## config.mk

```make
export PLATFORM = asap7
export DESIGN_NAME = pc_sequencer
export DESIGN_NICKNAME = d
export VERILOG_FILES = /design/src/rtl/pc_sequencer.sv
export SDC_FILE = /design/constraint.sdc
export NUM_CORES = 1
export LEC_CHECK = 0
export ABC_AREA = 1
export BUFFER_PORTS_ARGS = -buffer_cell BUFx2_ASAP7_75t_R
export CORE_AREA = 1 1 10.1 10.3
export CORNER = TC
export DETAILED_ROUTE_END_ITERATION = 8
export DIE_AREA = 0 0 11.1 11.3
export PLACE_DENSITY_LB_ADDON = 0.1
export SLEW_MARGIN = 20
export SYNTH_ARGS = -nofsm -noshare
export SYNTH_HDL_FRONTEND = slang
export SYNTH_SLANG_ARGS = --single-unit
```

## constraint.sdc

```tcl
# times in ps, capacitances in fF
create_clock -name phi_2 -period 380 [get_ports phi_2]
set_input_delay 76 -clock phi_2 [delete_from_list [all_inputs] [get_ports phi_2]]
set_output_delay 76 -clock phi_2 [all_outputs]
set_load 1 [all_outputs]
```

## src/rtl/pc_sequencer.sv

```systemverilog
// Program counter control sequencer: issues PCL/PCH select, increment and bus strobes for
// single-cycle ops, PC pushes and vector loads. Optional mem_ack timeout: PC_SEQ_TIMEOUT_EN.
module pc_sequencer #(
    parameter logic [15:0] VEC_NMI        = 16'hFFFA,
    parameter logic [15:0] VEC_RES        = 16'hFFFC,
    parameter logic [15:0] VEC_IRQ        = 16'hFFFE,
    parameter int unsigned TIMEOUT_CYCLES = 15
) (
    input  logic        phi_2,
    input  logic        reset,
    input  logic        cmd_valid,
    input  logic [2:0]  cmd,
    input  logic [1:0]  vec_sel,
    output logic        cmd_ready,
    input  logic        mem_ack,
    output logic        pcl_pcl,
    output logic        adl_pcl,
    output logic        pch_pch,
    output logic        adh_pch,
    output logic        i_pc,
    output logic        pcl_db,
    output logic        pch_db,
    output logic        pcl_adl,
    output logic        pch_adh,
    output logic        vec_oe,
    output logic [15:0] vec_addr,
    output logic        busy,
    output logic        done,
    output logic        err
);

    typedef enum logic [2:0] {
        S_IDLE, S_ONE, S_PUSH_H, S_PUSH_L, S_VL_REQ, S_VL_LD, S_VH_REQ, S_VH_LD
    } state_t;

    typedef enum logic [2:0] {
        CMD_HOLD, CMD_INC, CMD_JUMP, CMD_JUMP_INC, CMD_PUSH, CMD_VECTOR, CMD_FETCH, CMD_ILLEGAL
    } cmd_t;

    state_t      state, nxt_state;
    logic [15:0] vec_base, nxt_base;
    logic        accept;
    logic        timed_out;

    logic        n_cmd_ready, n_pcl_pcl, n_adl_pcl, n_pch_pch, n_adh_pch, n_i_pc;
    logic        n_pcl_db, n_pch_db, n_pcl_adl, n_pch_adh, n_vec_oe, n_busy, n_done, n_err;
    logic [15:0] n_vec_addr;

`ifdef PC_SEQ_TIMEOUT_EN
    localparam int unsigned WAIT_W = $clog2(TIMEOUT_CYCLES + 1);
    logic [WAIT_W-1:0] wait_cnt;

    assign timed_out = !mem_ack && (wait_cnt == WAIT_W'(TIMEOUT_CYCLES - 1));

    always_ff @(posedge phi_2) begin
        if (reset || (state != nxt_state)) begin
            wait_cnt <= '0;
        end else if (state == S_VL_REQ || state == S_VH_REQ) begin
            wait_cnt <= wait_cnt + 1'b1;
        end
    end
`else
    assign timed_out = 1'b0;
`endif

    assign accept = cmd_valid && cmd_ready;

    always_comb begin
        nxt_state  = state;
        nxt_base   = vec_base;
        n_pcl_pcl  = 1'b1;
        n_adl_pcl  = 1'b0;
        n_pch_pch  = 1'b1;
        n_adh_pch  = 1'b0;
        n_i_pc     = 1'b0;
        n_pcl_db   = 1'b0;
        n_pch_db   = 1'b0;
        n_pcl_adl  = 1'b0;
        n_pch_adh  = 1'b0;
        n_vec_oe   = 1'b0;
        n_vec_addr = '0;
        n_busy     = 1'b0;
        n_done     = 1'b0;
        n_err      = 1'b0;

        // Single-cycle strobes are decided here; multi-cycle strobes follow from nxt_state below.
        unique case (state)
            S_IDLE, S_ONE: begin
                nxt_state = S_IDLE;
                if (accept) begin
                    unique case (cmd_t'(cmd))
                        CMD_HOLD: begin
                            nxt_state = S_ONE;
                            n_done    = 1'b1;
                        end
                        CMD_INC: begin
                            nxt_state = S_ONE;
                            n_i_pc    = 1'b1;
                            n_done    = 1'b1;
                        end
                        CMD_JUMP, CMD_JUMP_INC: begin
                            nxt_state = S_ONE;
                            n_adl_pcl = 1'b1;
                            n_pcl_pcl = 1'b0;
                            n_adh_pch = 1'b1;
                            n_pch_pch = 1'b0;
                            n_i_pc    = (cmd_t'(cmd) == CMD_JUMP_INC);
                            n_done    = 1'b1;
                        end
                        CMD_FETCH: begin
                            nxt_state = S_ONE;
                            n_pcl_adl = 1'b1;
                            n_pch_adh = 1'b1;
                            n_i_pc    = 1'b1;
                            n_done    = 1'b1;
                        end
                        CMD_PUSH: nxt_state = S_PUSH_H;
                        CMD_VECTOR: begin
                            unique case (vec_sel)
                                2'd0:    begin nxt_base = VEC_NMI; nxt_state = S_VL_REQ; end
                                2'd1:    begin nxt_base = VEC_RES; nxt_state = S_VL_REQ; end
                                2'd2:    begin nxt_base = VEC_IRQ; nxt_state = S_VL_REQ; end
                                default: n_err = 1'b1;
                            endcase
                        end
                        default: n_err = 1'b1;
                    endcase
                end
            end
            S_PUSH_H: nxt_state = S_PUSH_L;
            S_PUSH_L: nxt_state = S_IDLE;
            S_VL_REQ: begin
                if (mem_ack) begin
                    nxt_state = S_VL_LD;
                end else if (timed_out) begin
                    nxt_state = S_IDLE;
                    n_err     = 1'b1;
                end
            end
            S_VL_LD: nxt_state = S_VH_REQ;
            S_VH_REQ: begin
                if (mem_ack) begin
                    nxt_state = S_VH_LD;
                end else if (timed_out) begin
                    nxt_state = S_IDLE;
                    n_err     = 1'b1;
                end
            end
            S_VH_LD: nxt_state = S_IDLE;
            default: nxt_state = S_IDLE;
        endcase

        unique case (nxt_state)
            S_PUSH_H: begin
                n_pch_db = 1'b1;
                n_busy   = 1'b1;
            end
            S_PUSH_L: begin
                n_pcl_db = 1'b1;
                n_done   = 1'b1;
                n_busy   = 1'b1;
            end
            S_VL_REQ: begin
                n_vec_oe   = 1'b1;
                n_vec_addr = nxt_base;
                n_busy     = 1'b1;
            end
            S_VL_LD: begin
                n_adl_pcl = 1'b1;
                n_pcl_pcl = 1'b0;
                n_busy    = 1'b1;
            end
            S_VH_REQ: begin
                n_vec_oe   = 1'b1;
                n_vec_addr = nxt_base + 16'd1;
                n_busy     = 1'b1;
            end
            S_VH_LD: begin
                n_adh_pch = 1'b1;
                n_pch_pch = 1'b0;
                n_done    = 1'b1;
                n_busy    = 1'b1;
            end
            default: ;
        endcase

        n_cmd_ready = (nxt_state == S_IDLE) || (nxt_state == S_ONE);
    end

    always_ff @(posedge phi_2) begin
        if (reset) begin
            state     <= S_IDLE;
            vec_base  <= '0;
            cmd_ready <= 1'b0;
            pcl_pcl   <= 1'b1;
            adl_pcl   <= 1'b0;
            pch_pch   <= 1'b1;
            adh_pch   <= 1'b0;
            i_pc      <= 1'b0;
            pcl_db    <= 1'b0;
            pch_db    <= 1'b0;
            pcl_adl   <= 1'b0;
            pch_adh   <= 1'b0;
            vec_oe    <= 1'b0;
            vec_addr  <= '0;
            busy      <= 1'b0;
            done      <= 1'b0;
            err       <= 1'b0;
        end else begin
            state     <= nxt_state;
            vec_base  <= nxt_base;
            cmd_ready <= n_cmd_ready;
            pcl_pcl   <= n_pcl_pcl;
            adl_pcl   <= n_adl_pcl;
            pch_pch   <= n_pch_pch;
            adh_pch   <= n_adh_pch;
            i_pc      <= n_i_pc;
            pcl_db    <= n_pcl_db;
            pch_db    <= n_pch_db;
            pcl_adl   <= n_pcl_adl;
            pch_adh   <= n_pch_adh;
            vec_oe    <= n_vec_oe;
            vec_addr  <= n_vec_addr;
            busy      <= n_busy;
            done      <= n_done;
            err       <= n_err;
        end
    end

endmodule
```

==> flow_metrics.tcl, run 1 <==
set metrics [dict create \
    outcome "finished clean" \
    async_reset_ff_frac 0 \
    cts.reportedPaths.clkPinSlew_ps 45 \
    timing.critical_path.from "state[1]" \
    syn_nets 302 \
    end_kind "register" \
    syn_inst 293 \
    setup_viol 0 \
    synthTopCellsByArea "DFFHQNx1, NOR2x1, INVx1" \
    first_pass_iters 2 \
    cp_cell_sequence "NAND2x1, NOR2x2, NAND2x1, AO21x1, INVx1, NAND2x1, NOR3x1, OR2x2, AOI21x1" \
    yosys_warnings 1 \
    rrSetupSlack_ps 27 \
    num_antenna_cells 0 \
    ys_seq_elements 48 \
    rsz0062_at_grt "no" \
    cts_tree "done" \
    avgSynthCellArea_sq_um 0.122 \
    cts-root-buf "BUFx2" \
    die_h_um 11.3 \
    hp-start "cmd[2]" \
    ys_top_cells_by_count "INVx1, DFFHQNx1, NOR2x1" \
    cpMostUsedCell "NAND2x1" \
    period_needed_ps 353 \
    maxUsedRoutingLayer "M5" \
    wl_per_cell_um 1.32 \
    fp.dieArea_sq_um 125 \
    worst_path_max_delay_cell "DFFHQNx1" \
    ys_types 28 \
    drive_gt1_frac 0.259 \
    drc 0 \
    final_nets 351 \
    clock-sinks 48 \
    vias 2152 \
    synth-simple-area-share 0.344 \
    cts_hold_buf 0 \
    synthesis.area_sq_um 35.6 \
    die_w_um 11.1 \
    yosysMostFrequentCell "INVx1" \
    ys_seq_area_frac 0.393 \
    setup-tns-final_ps 0 \
    fillers 461 \
    place.gp.congestion 0.536 \
    via_per_inst 5.24 \
    clockBufferDepth 2 \
    synth_xor_area_frac 0.00900 \
    start_util 0.428 \
    synth_compound_area_frac 0.148 \
    detail-route-antenna-nets 0 \
    yosysTopAreaCellShare 0.393 \
    cts-htree-levels 2 \
    m4WireLength_um 38 \
    slew_headroom 0.742 \
    synth.largest_area_cell "DFFHQNx1" \
    ios 39 \
    critPathMaxStageDelay_ps 84 \
    hold_viol 0 \
    worstHoldEndpoint "pch_adh" \
    hold_ws_ps 41.7 \
    worstSetupPathType "reg -> reg" \
    grt_max_degree 20 \
    reg2reg_from "state[1]" \
    cts_buffers 5 \
    syn_to_final_growth_pct 16.1 \
    wl_um 541 \
    max_freq_ghz 2.83 \
    r2r_cells 9 \
    grt_pass1_wl_um 918 \
    fin_skew_ps 4.83 \
    min_path_cells 2 \
    drv_cap 0 \
    register_area_sq_um 14.0 \
    ir_drop_uv 1660 \
    tightestPinTransition_ps 82.7 \
    final-max-slew-violation-count 0 \
    path_max_fanout 7 \
    synth_comb_area_leader "simple AND/OR/NAND/NOR gates" \
    path_buf_inv 1 \
    p_per_area_nw_per_um2 5870 \
    arrival_ps 398 \
    leakagePower_nw 36.6 \
    num_rows 34 \
    wl_m3_um 255 \
    port_buffers 38 \
    ys.flop_type "DFFHQNx1" \
    cp-start-kind "register" \
    drt_iter0_drc 30 \
    crit_family "simple AND/OR/NAND/NOR gates" \
    post_cts_resized 0 \
    dp_hpwl_um 449 \
    grt_pass1_vias 2136 \
    clk_latency_ps 56 \
    holdCritPathClass "in -> reg" \
    synthAdderAreaFrac 0 \
    core-area_sq_um 83.3 \
    r2r-end "vec_addr[8]" \
    post-route-period-util 0.929 \
    wl_m2_um 225 \
    post-cts-setup-buffers 0 \
    multi_input_area_sq_um 17.8 \
    track_usage 0.0573 \
    required_ps 425 \
    grt_overflow 0 \
]
==> worst register-to-register path, stage by stage (launching register included) <==
cell and delay (ps):
DFFHQNx1 84, NAND2x1 34, NOR2x2 25, NAND2x1 25, AO21x1 40, INVx1 31
NAND2x1 21, NOR3x1 36, OR2x2 36, AOI21x1 12
==> report_power, final <==
part           switching [mW]  internal, mW  total, mW
combinational          0.0157       0.00813     0.0238
sequential            0.00126         0.151      0.152
clock                  0.0501        0.0170     0.0670
==> logic make-up after synthesis <==
family                    count (synthesis)
and+or+nand+nor                         116
buffers and inverters                    80
DFF                                      48
AOI/OAI and AO/OA                        47
xor gates and xnor gates                  2
==> final cells by class <==
type / instances / area share
Timing Repair Buffer: 47 / 0.0859
Inverter: 75 / 0.0828
Clock inverter: 3 / 0.00528
Sequential cell: 48 / 0.338
Clock buffer: 5 / 0.00881
Multi-Input combinational cell: 165 / 0.431
Tap cell: 68 / 0.0479
==> per-layer routing <==
layer,GRT usage,vias up
M7,0,-
M5,0.0205,0
M3,0.114,56
M2,0.122,1091
M4,0.0229,22
M1,-,983
M6,0,0
==> cells in the final DEF, fill, tap and decap left out, drive strengths merged <==
master | Yosys | routed
OA211 | 2 | 2
AOI21 | 17 | 17
XOR2 | 2 | 2
AO21 | 11 | 11
OR4 | 2 | 2
INV | 75 | 78
AND2 | 12 | 12
AND3 | 8 | 8
NOR2 | 50 | 50
NAND2 | 23 | 23
AOI22 | 4 | 4
OR2 | 1 | 1
AND4 | 1 | 1
BUF | 5 | 52
DFFHQN | 48 | 48
AND5 | 1 | 1
NOR3 | 7 | 7
NAND3 | 7 | 7
OAI21 | 13 | 13
OR3 | 4 | 4
==> flip-flops by register name (all words and copies together), names as in the netlist <==
register   cells
pch_adh        1
done           1
pch_pch        1
vec_addr      16
i_pc           1
adh_pch        1
pcl_pcl        1
adl_pcl        1
pcl_db         1
cmd_ready      1
vec_base      16
pch_db         1
err            1
vec_oe         1
busy           1
state          3
==> worst max-delay path by stage <==
stage,to,cells past startpoint
2_1_floorplan,vec_addr[8],10
3_3_place_gp,vec_addr[8],11
3_5_place_dp,vec_addr[8],11
4_1_cts,vec_addr[8],9
5_1_grt,vec_addr[8],9
6_report,vec_addr[8],9
==> stage by stage <==
step | worst slack, ps | utilization | std cells | area, sq um | power [mW]
after floorplan | 46.4 | - | 293 | 35.6 | 0.177
after global placement | 24.8 | 0.490 | 403 | 40.8 | 0.183
after detailed placement | 19.2 | 0.490 | 403 | 40.8 | 0.183
after CTS | 23.9 | 0.497 | 411 | 41.4 | 0.246
after global routing | 11.7 | 0.497 | 411 | 41.4 | 0.251
final | 26.9 | 0.497 | 411 | 41.4 | 0.243
Power figures use the tool's default switching activity.
==> run 2, diff against run 1 <==
--- a/config.mk
+++ b/config.mk
@@ -7,6 +7,8 @@
 export LEC_CHECK = 0
 export ABC_AREA = 1
 export BUFFER_PORTS_ARGS = -buffer_cell BUFx2_ASAP7_75t_R
+export CELL_PAD_IN_SITES_DETAIL_PLACEMENT = 0
+export CELL_PAD_IN_SITES_GLOBAL_PLACEMENT = 1
 export CORE_AREA = 1 1 10.1 10.3
 export CORNER = TC
 export DETAILED_ROUTE_END_ITERATION = 8
==> run 2 against run 1 <==
  * Critical path depth rose by 2
  * First-iteration DRC count fell by 10%
  * Sequential cell count did not move
  * Clock skew rose by 2.0 ps
  * Cell count did not move
  * Fmax fell by 0.42%
  * Wire length rose by 2.2%
  * Highest routed layer unchanged
==> flow_metrics.tcl, run 2 (synthesis gave the netlist of run 1 again) <==
set metrics [dict create \
    cts_tree "done" \
    power_mw 0.295 \
    clock-sinks 48 \
    cp-start-kind "register" \
    max_freq_ghz 2.82 \
    grt_max_degree 20 \
    setup_viol 0 \
    die_w_um 11.1 \
    holdCritPathClass "in -> reg" \
    grt_pass1_vias 2088 \
    drive_gt1_frac 0.259 \
    clk_latency_ps 58 \
    first_pass_iters 2 \
    cts_buffers 5 \
    fin_util 0.506 \
    post_cts_resized 0 \
    track_usage 0.0582 \
    path_max_fanout 7 \
    start_util 0.428 \
    hold_viol 0 \
    drt_iter0_drc 27 \
    place_area_sq_um 40.8 \
    tightestPinTransition_ps 82.3 \
    post-route-period-util 0.933 \
    r2r_cells 11 \
    grt_pass1_wl_um 941 \
    m4WireLength_um 40 \
    post-cts-setup-buffers 0 \
    syn_to_final_growth_pct 18.2 \
    cts_hold_buf 0 \
    fp.dieArea_sq_um 125 \
    final_nets 351 \
    setup-tns-final_ps 0 \
    final_cell_mix "INVx1, DFFHQNx1, NOR2x1" \
    worstSetupPathType "reg -> reg" \
    end_kind "register" \
    slew_headroom 0.743 \
    ir_drop_uv 2060 \
    final_common_cell "INVx1" \
    port_buffers 38 \
    wl_um 553 \
    ios 39 \
    place.gp.congestion 0.534 \
    outcome "finished clean" \
    num_rows 34 \
    die_h_um 11.3 \
    vias 2218 \
    cts.reportedPaths.clkPinSlew_ps 48 \
    required_ps 424 \
    num_antenna_cells 0 \
    top_regs "vec_addr (16), vec_base (16), state (3)" \
    min_path_cells 2 \
    rsz0062_at_grt "no" \
    leakagePower_nw 37.9 \
    via_per_inst 5.40 \
    clockBufferDepth 2 \
    wl_m2_um 239 \
    fillers 457 \
    grt_overflow 0 \
    arrival_ps 399 \
    drv_cap 0 \
    drc 0 \
    fin_skew_ps 6.81 \
    period_needed_ps 355 \
    finalInstanceArea_sq_um 42.2 \
    p_per_area_nw_per_um2 6990 \
    detail-route-antenna-nets 0 \
    wl_per_cell_um 1.35 \
    core-area_sq_um 83.3 \
    dp_hpwl_um 462 \
    final-max-slew-violation-count 0 \
    wl_m3_um 255 \
    cts-htree-levels 2 \
    cts-root-buf "BUFx2" \
]
==> run 2: worst max-delay path, cell delays in order, from the launching register on <==
cell and delay, ps:
DFFHQNx1 84, NAND2x1 32, NOR2x2 25, NAND2x2 30, NOR2x1 20, INVx1 14, AOI21x1 18, NAND2x2 29
NOR2x1 23, NAND2x1 32, OAI21x1 17, AOI21x1 14
==> run 2: cell type report <==
class	count	area (sq um)	share of cell area
Clock inverter	1	0.102	0.00242
Clock buffer	7	1.24	0.0294
Timing Repair Buffer	47	3.56	0.0844
Tap cell	68	1.98	0.0470
Sequential cell	48	14.0	0.332
Multi-Input combinational cell	165	17.8	0.423
Inverter	75	3.43	0.0813
==> run 2: power breakdown <==
part | internal [mW] | leakage (nW) | switching [mW]
Combinational | 0.00818 | 25.5 | 0.0157
Clock | 0.0673 | 1.90 | 0.0515
Sequential | 0.151 | 10.5 | 0.00128
Total | 0.226 | 37.9 | 0.0685
==> run 2: routing by layer <==
| layer | track usage | part of all wire |
|---|---|---|
| M2 | 0.131 | 0.43 |
| M3 | 0.114 | 0.46 |
| M4 | 0.0229 | 0.072 |
| M5 | 0.0157 | 0.031 |
| M6 | 0 | 0 |
| M7 | 0 | 0 |
==> run 2: path summary, 6_finish.rpt <==
path                             startpoint  slack, ps           to
worst min register to register  vec_base[3]         65  vec_base[3]
worst min-delay path                 cmd[2]         43      pch_adh
worst max-delay path               state[1]         25  vec_addr[6]
worst max register to register     state[1]         25  vec_addr[6]
==> run 2: metrics by stage <==
stage	worst slack (ps)	cells	hold slack [ps]
final	25.4	411	42.8
after global routing	7.71	411	40.4
after CTS	25.5	411	41.1
after detailed placement	16.3	403	67.5
after global placement	18.8	403	66.2
after floorplan	46.4	293	64.4
==> run 3, diff against run 2 <==
--- a/config.mk
+++ b/config.mk
@@ -9,10 +9,10 @@
 export BUFFER_PORTS_ARGS = -buffer_cell BUFx2_ASAP7_75t_R
 export CELL_PAD_IN_SITES_DETAIL_PLACEMENT = 0
 export CELL_PAD_IN_SITES_GLOBAL_PLACEMENT = 1
-export CORE_AREA = 1 1 10.1 10.3
+export CORE_AREA = 1 1 11 11.2
 export CORNER = TC
 export DETAILED_ROUTE_END_ITERATION = 8
-export DIE_AREA = 0 0 11.1 11.3
+export DIE_AREA = 0 0 12 12.2
 export PLACE_DENSITY_LB_ADDON = 0.1
 export SLEW_MARGIN = 20
 export SYNTH_ARGS = -nofsm -noshare
==> run 3 against run 2 <==
  * Design area down 0.45%
  * Critical path depth unchanged
  * Clock power down 41%
  * Sequential cell count unchanged
  * Fmax up 2.1%
  * Total power down 16%
  * Critical path type unchanged
  * Critical endpoint unchanged
==> flow_metrics.tcl, run 3 (synthesis gave the netlist of run 1 again) <==
set metrics [dict create \
    vias 2228 \
    stdcell_count 421 \
    port_buffers 38 \
    drt_iter0_drc 43 \
    drc 0 \
    ios 39 \
    wl_per_cell_um 1.48 \
    grt_overflow 0 \
    cts.reportedPaths.clkPinSlew_ps 43 \
    dpl.cell_count 413 \
    power_mw 0.247 \
    track_usage 0.0557 \
    pre_cts_ws_ps 18.5 \
    cts_buffers 5 \
    end_kind "register" \
    cp-start-kind "register" \
    grt_pass1_vias 2273 \
    post_cts_resized 0 \
    path_max_fanout 7 \
    rsz0062_at_grt "no" \
    cts-root-buf "BUFx2" \
    final_nets 355 \
    final_cell_mix "INVx1, DFFHQNx1, BUFx2" \
    period_needed_ps 347 \
    place.gp.congestion 0.547 \
    dp_hpwl_um 502 \
    worstSetupPathType "reg -> reg" \
    leakagePower_nw 37.4 \
    num_rows 37 \
    r2r-end "vec_addr[6]" \
    syn_to_final_growth_pct 17.7 \
    ir_drop_uv 1770 \
    p_per_area_nw_per_um2 5880 \
    num_antenna_cells 0 \
    cts-htree-levels 2 \
    required_ps 423 \
    grt_pass1_wl_um 1050 \
    post-route-period-util 0.914 \
    hold_viol 0 \
    hold_ws_ps 45.2 \
    final-max-slew-violation-count 0 \
    tightestPinTransition_ps 78.4 \
    r2r_cells 11 \
    setup-tns-final_ps 0 \
    start_util 0.359 \
    arrival_ps 390 \
    fp.dieArea_sq_um 146 \
    final_common_cell "INVx1" \
    grt_max_degree 20 \
    hp-start "cmd[2]" \
    setup_ws_ps 32.8 \
    post-cts-setup-buffers 0 \
    cts_hold_buf 0 \
    max_freq_ghz 2.88 \
    outcome "finished clean" \
    top_regs "vec_addr (16), vec_base (16), state (3)" \
    clk_latency_ps 58 \
    wl_um 621 \
    die_w_um 12 \
    via_per_inst 5.29 \
    min_path_cells 2 \
    core-area_sq_um 99.3 \
    worstHoldEndpoint "pch_adh" \
    fin_skew_ps 5.99 \
    clockBufferDepth 2 \
    clock-sinks 48 \
    first_pass_iters 2 \
    drive_gt1_frac 0.268 \
    slew_headroom 0.755 \
    detail-route-antenna-nets 0 \
    rrSetupSlack_ps 33 \
    setup_viol 0 \
    cts_tree "done" \
    reg2reg_from "state[1]" \
    holdCritPathClass "in -> reg" \
    drv_cap 0 \
    die_h_um 12.2 \
]
==> run 3: changes by cell type in the layout (fill, tap and decap cells not counted) <==
| cell | previous run | this run |
|---|---|---|
| BUFx2 | 43 | 45 |
| BUFx24 | 2 | 0 |
| BUFx3 | 9 | 13 |
| BUFx4f | 0 | 1 |
| INVx5 | 1 | 0 |
==> run 3: report_power, final <==
group          leakage, nW  switching [mW]  internal, mW
Combinational         26.3          0.0160       0.00849
Sequential            10.5         0.00126         0.151
Clock                0.614          0.0466        0.0233
==> run 3: stage by stage <==
| stage | util | area [sq um] |
|---|---|---|
| after global placement | 0.416 | 41.3 |
| after global routing | 0.423 | 42.0 |
| after detailed placement | 0.416 | 41.3 |
| after CTS | 0.423 | 42.0 |
| final | 0.423 | 42.0 |
| after floorplan | - | 35.6 |
==> run 3: worst max-delay path by stage <==
stage | from | to | slack, ps
finish | state[1] | vec_addr[6] | 33
global placement | cmd[0] | vec_addr[8] | 22
floorplan | state[1] | vec_addr[8] | 46
global route | state[1] | vec_addr[6] | 6
CTS | state[1] | vec_addr[6] | 30
detailed placement | cmd[0] | vec_addr[8] | 19
==> run 3: layout make-up <==
type	count	area, sq um
Clock buffer	8	0.627
Fill cell	544	57.3
Inverter	75	3.43
Multi-Input combinational cell	165	17.8
Sequential cell	48	14.0
Tap cell	74	2.16
Timing Repair Buffer	51	3.91
==> run 3: routing by layer <==
metal | GRT usage | vias to the layer above | routed length (um)
M7 | 0 | - | 0
M6 | 0 | 0 | 0
M5 | 0.0208 | 0 | 23
M4 | 0.0233 | 25 | 37
M3 | 0.108 | 68 | 289
M2 | 0.121 | 1144 | 272
M1 | - | 991 | -
==> run 3: critical path, stage by stage (launching register included) <==
cell and delay [ps]:
DFFHQNx1 82, NAND2x1 31, NOR2x2 24, NAND2x2 30
NOR2x1 20, INVx1 14, AOI21x1 17, NAND2x2 27
NOR2x1 23, NAND2x1 31, OAI21x1 16, AOI21x1 14
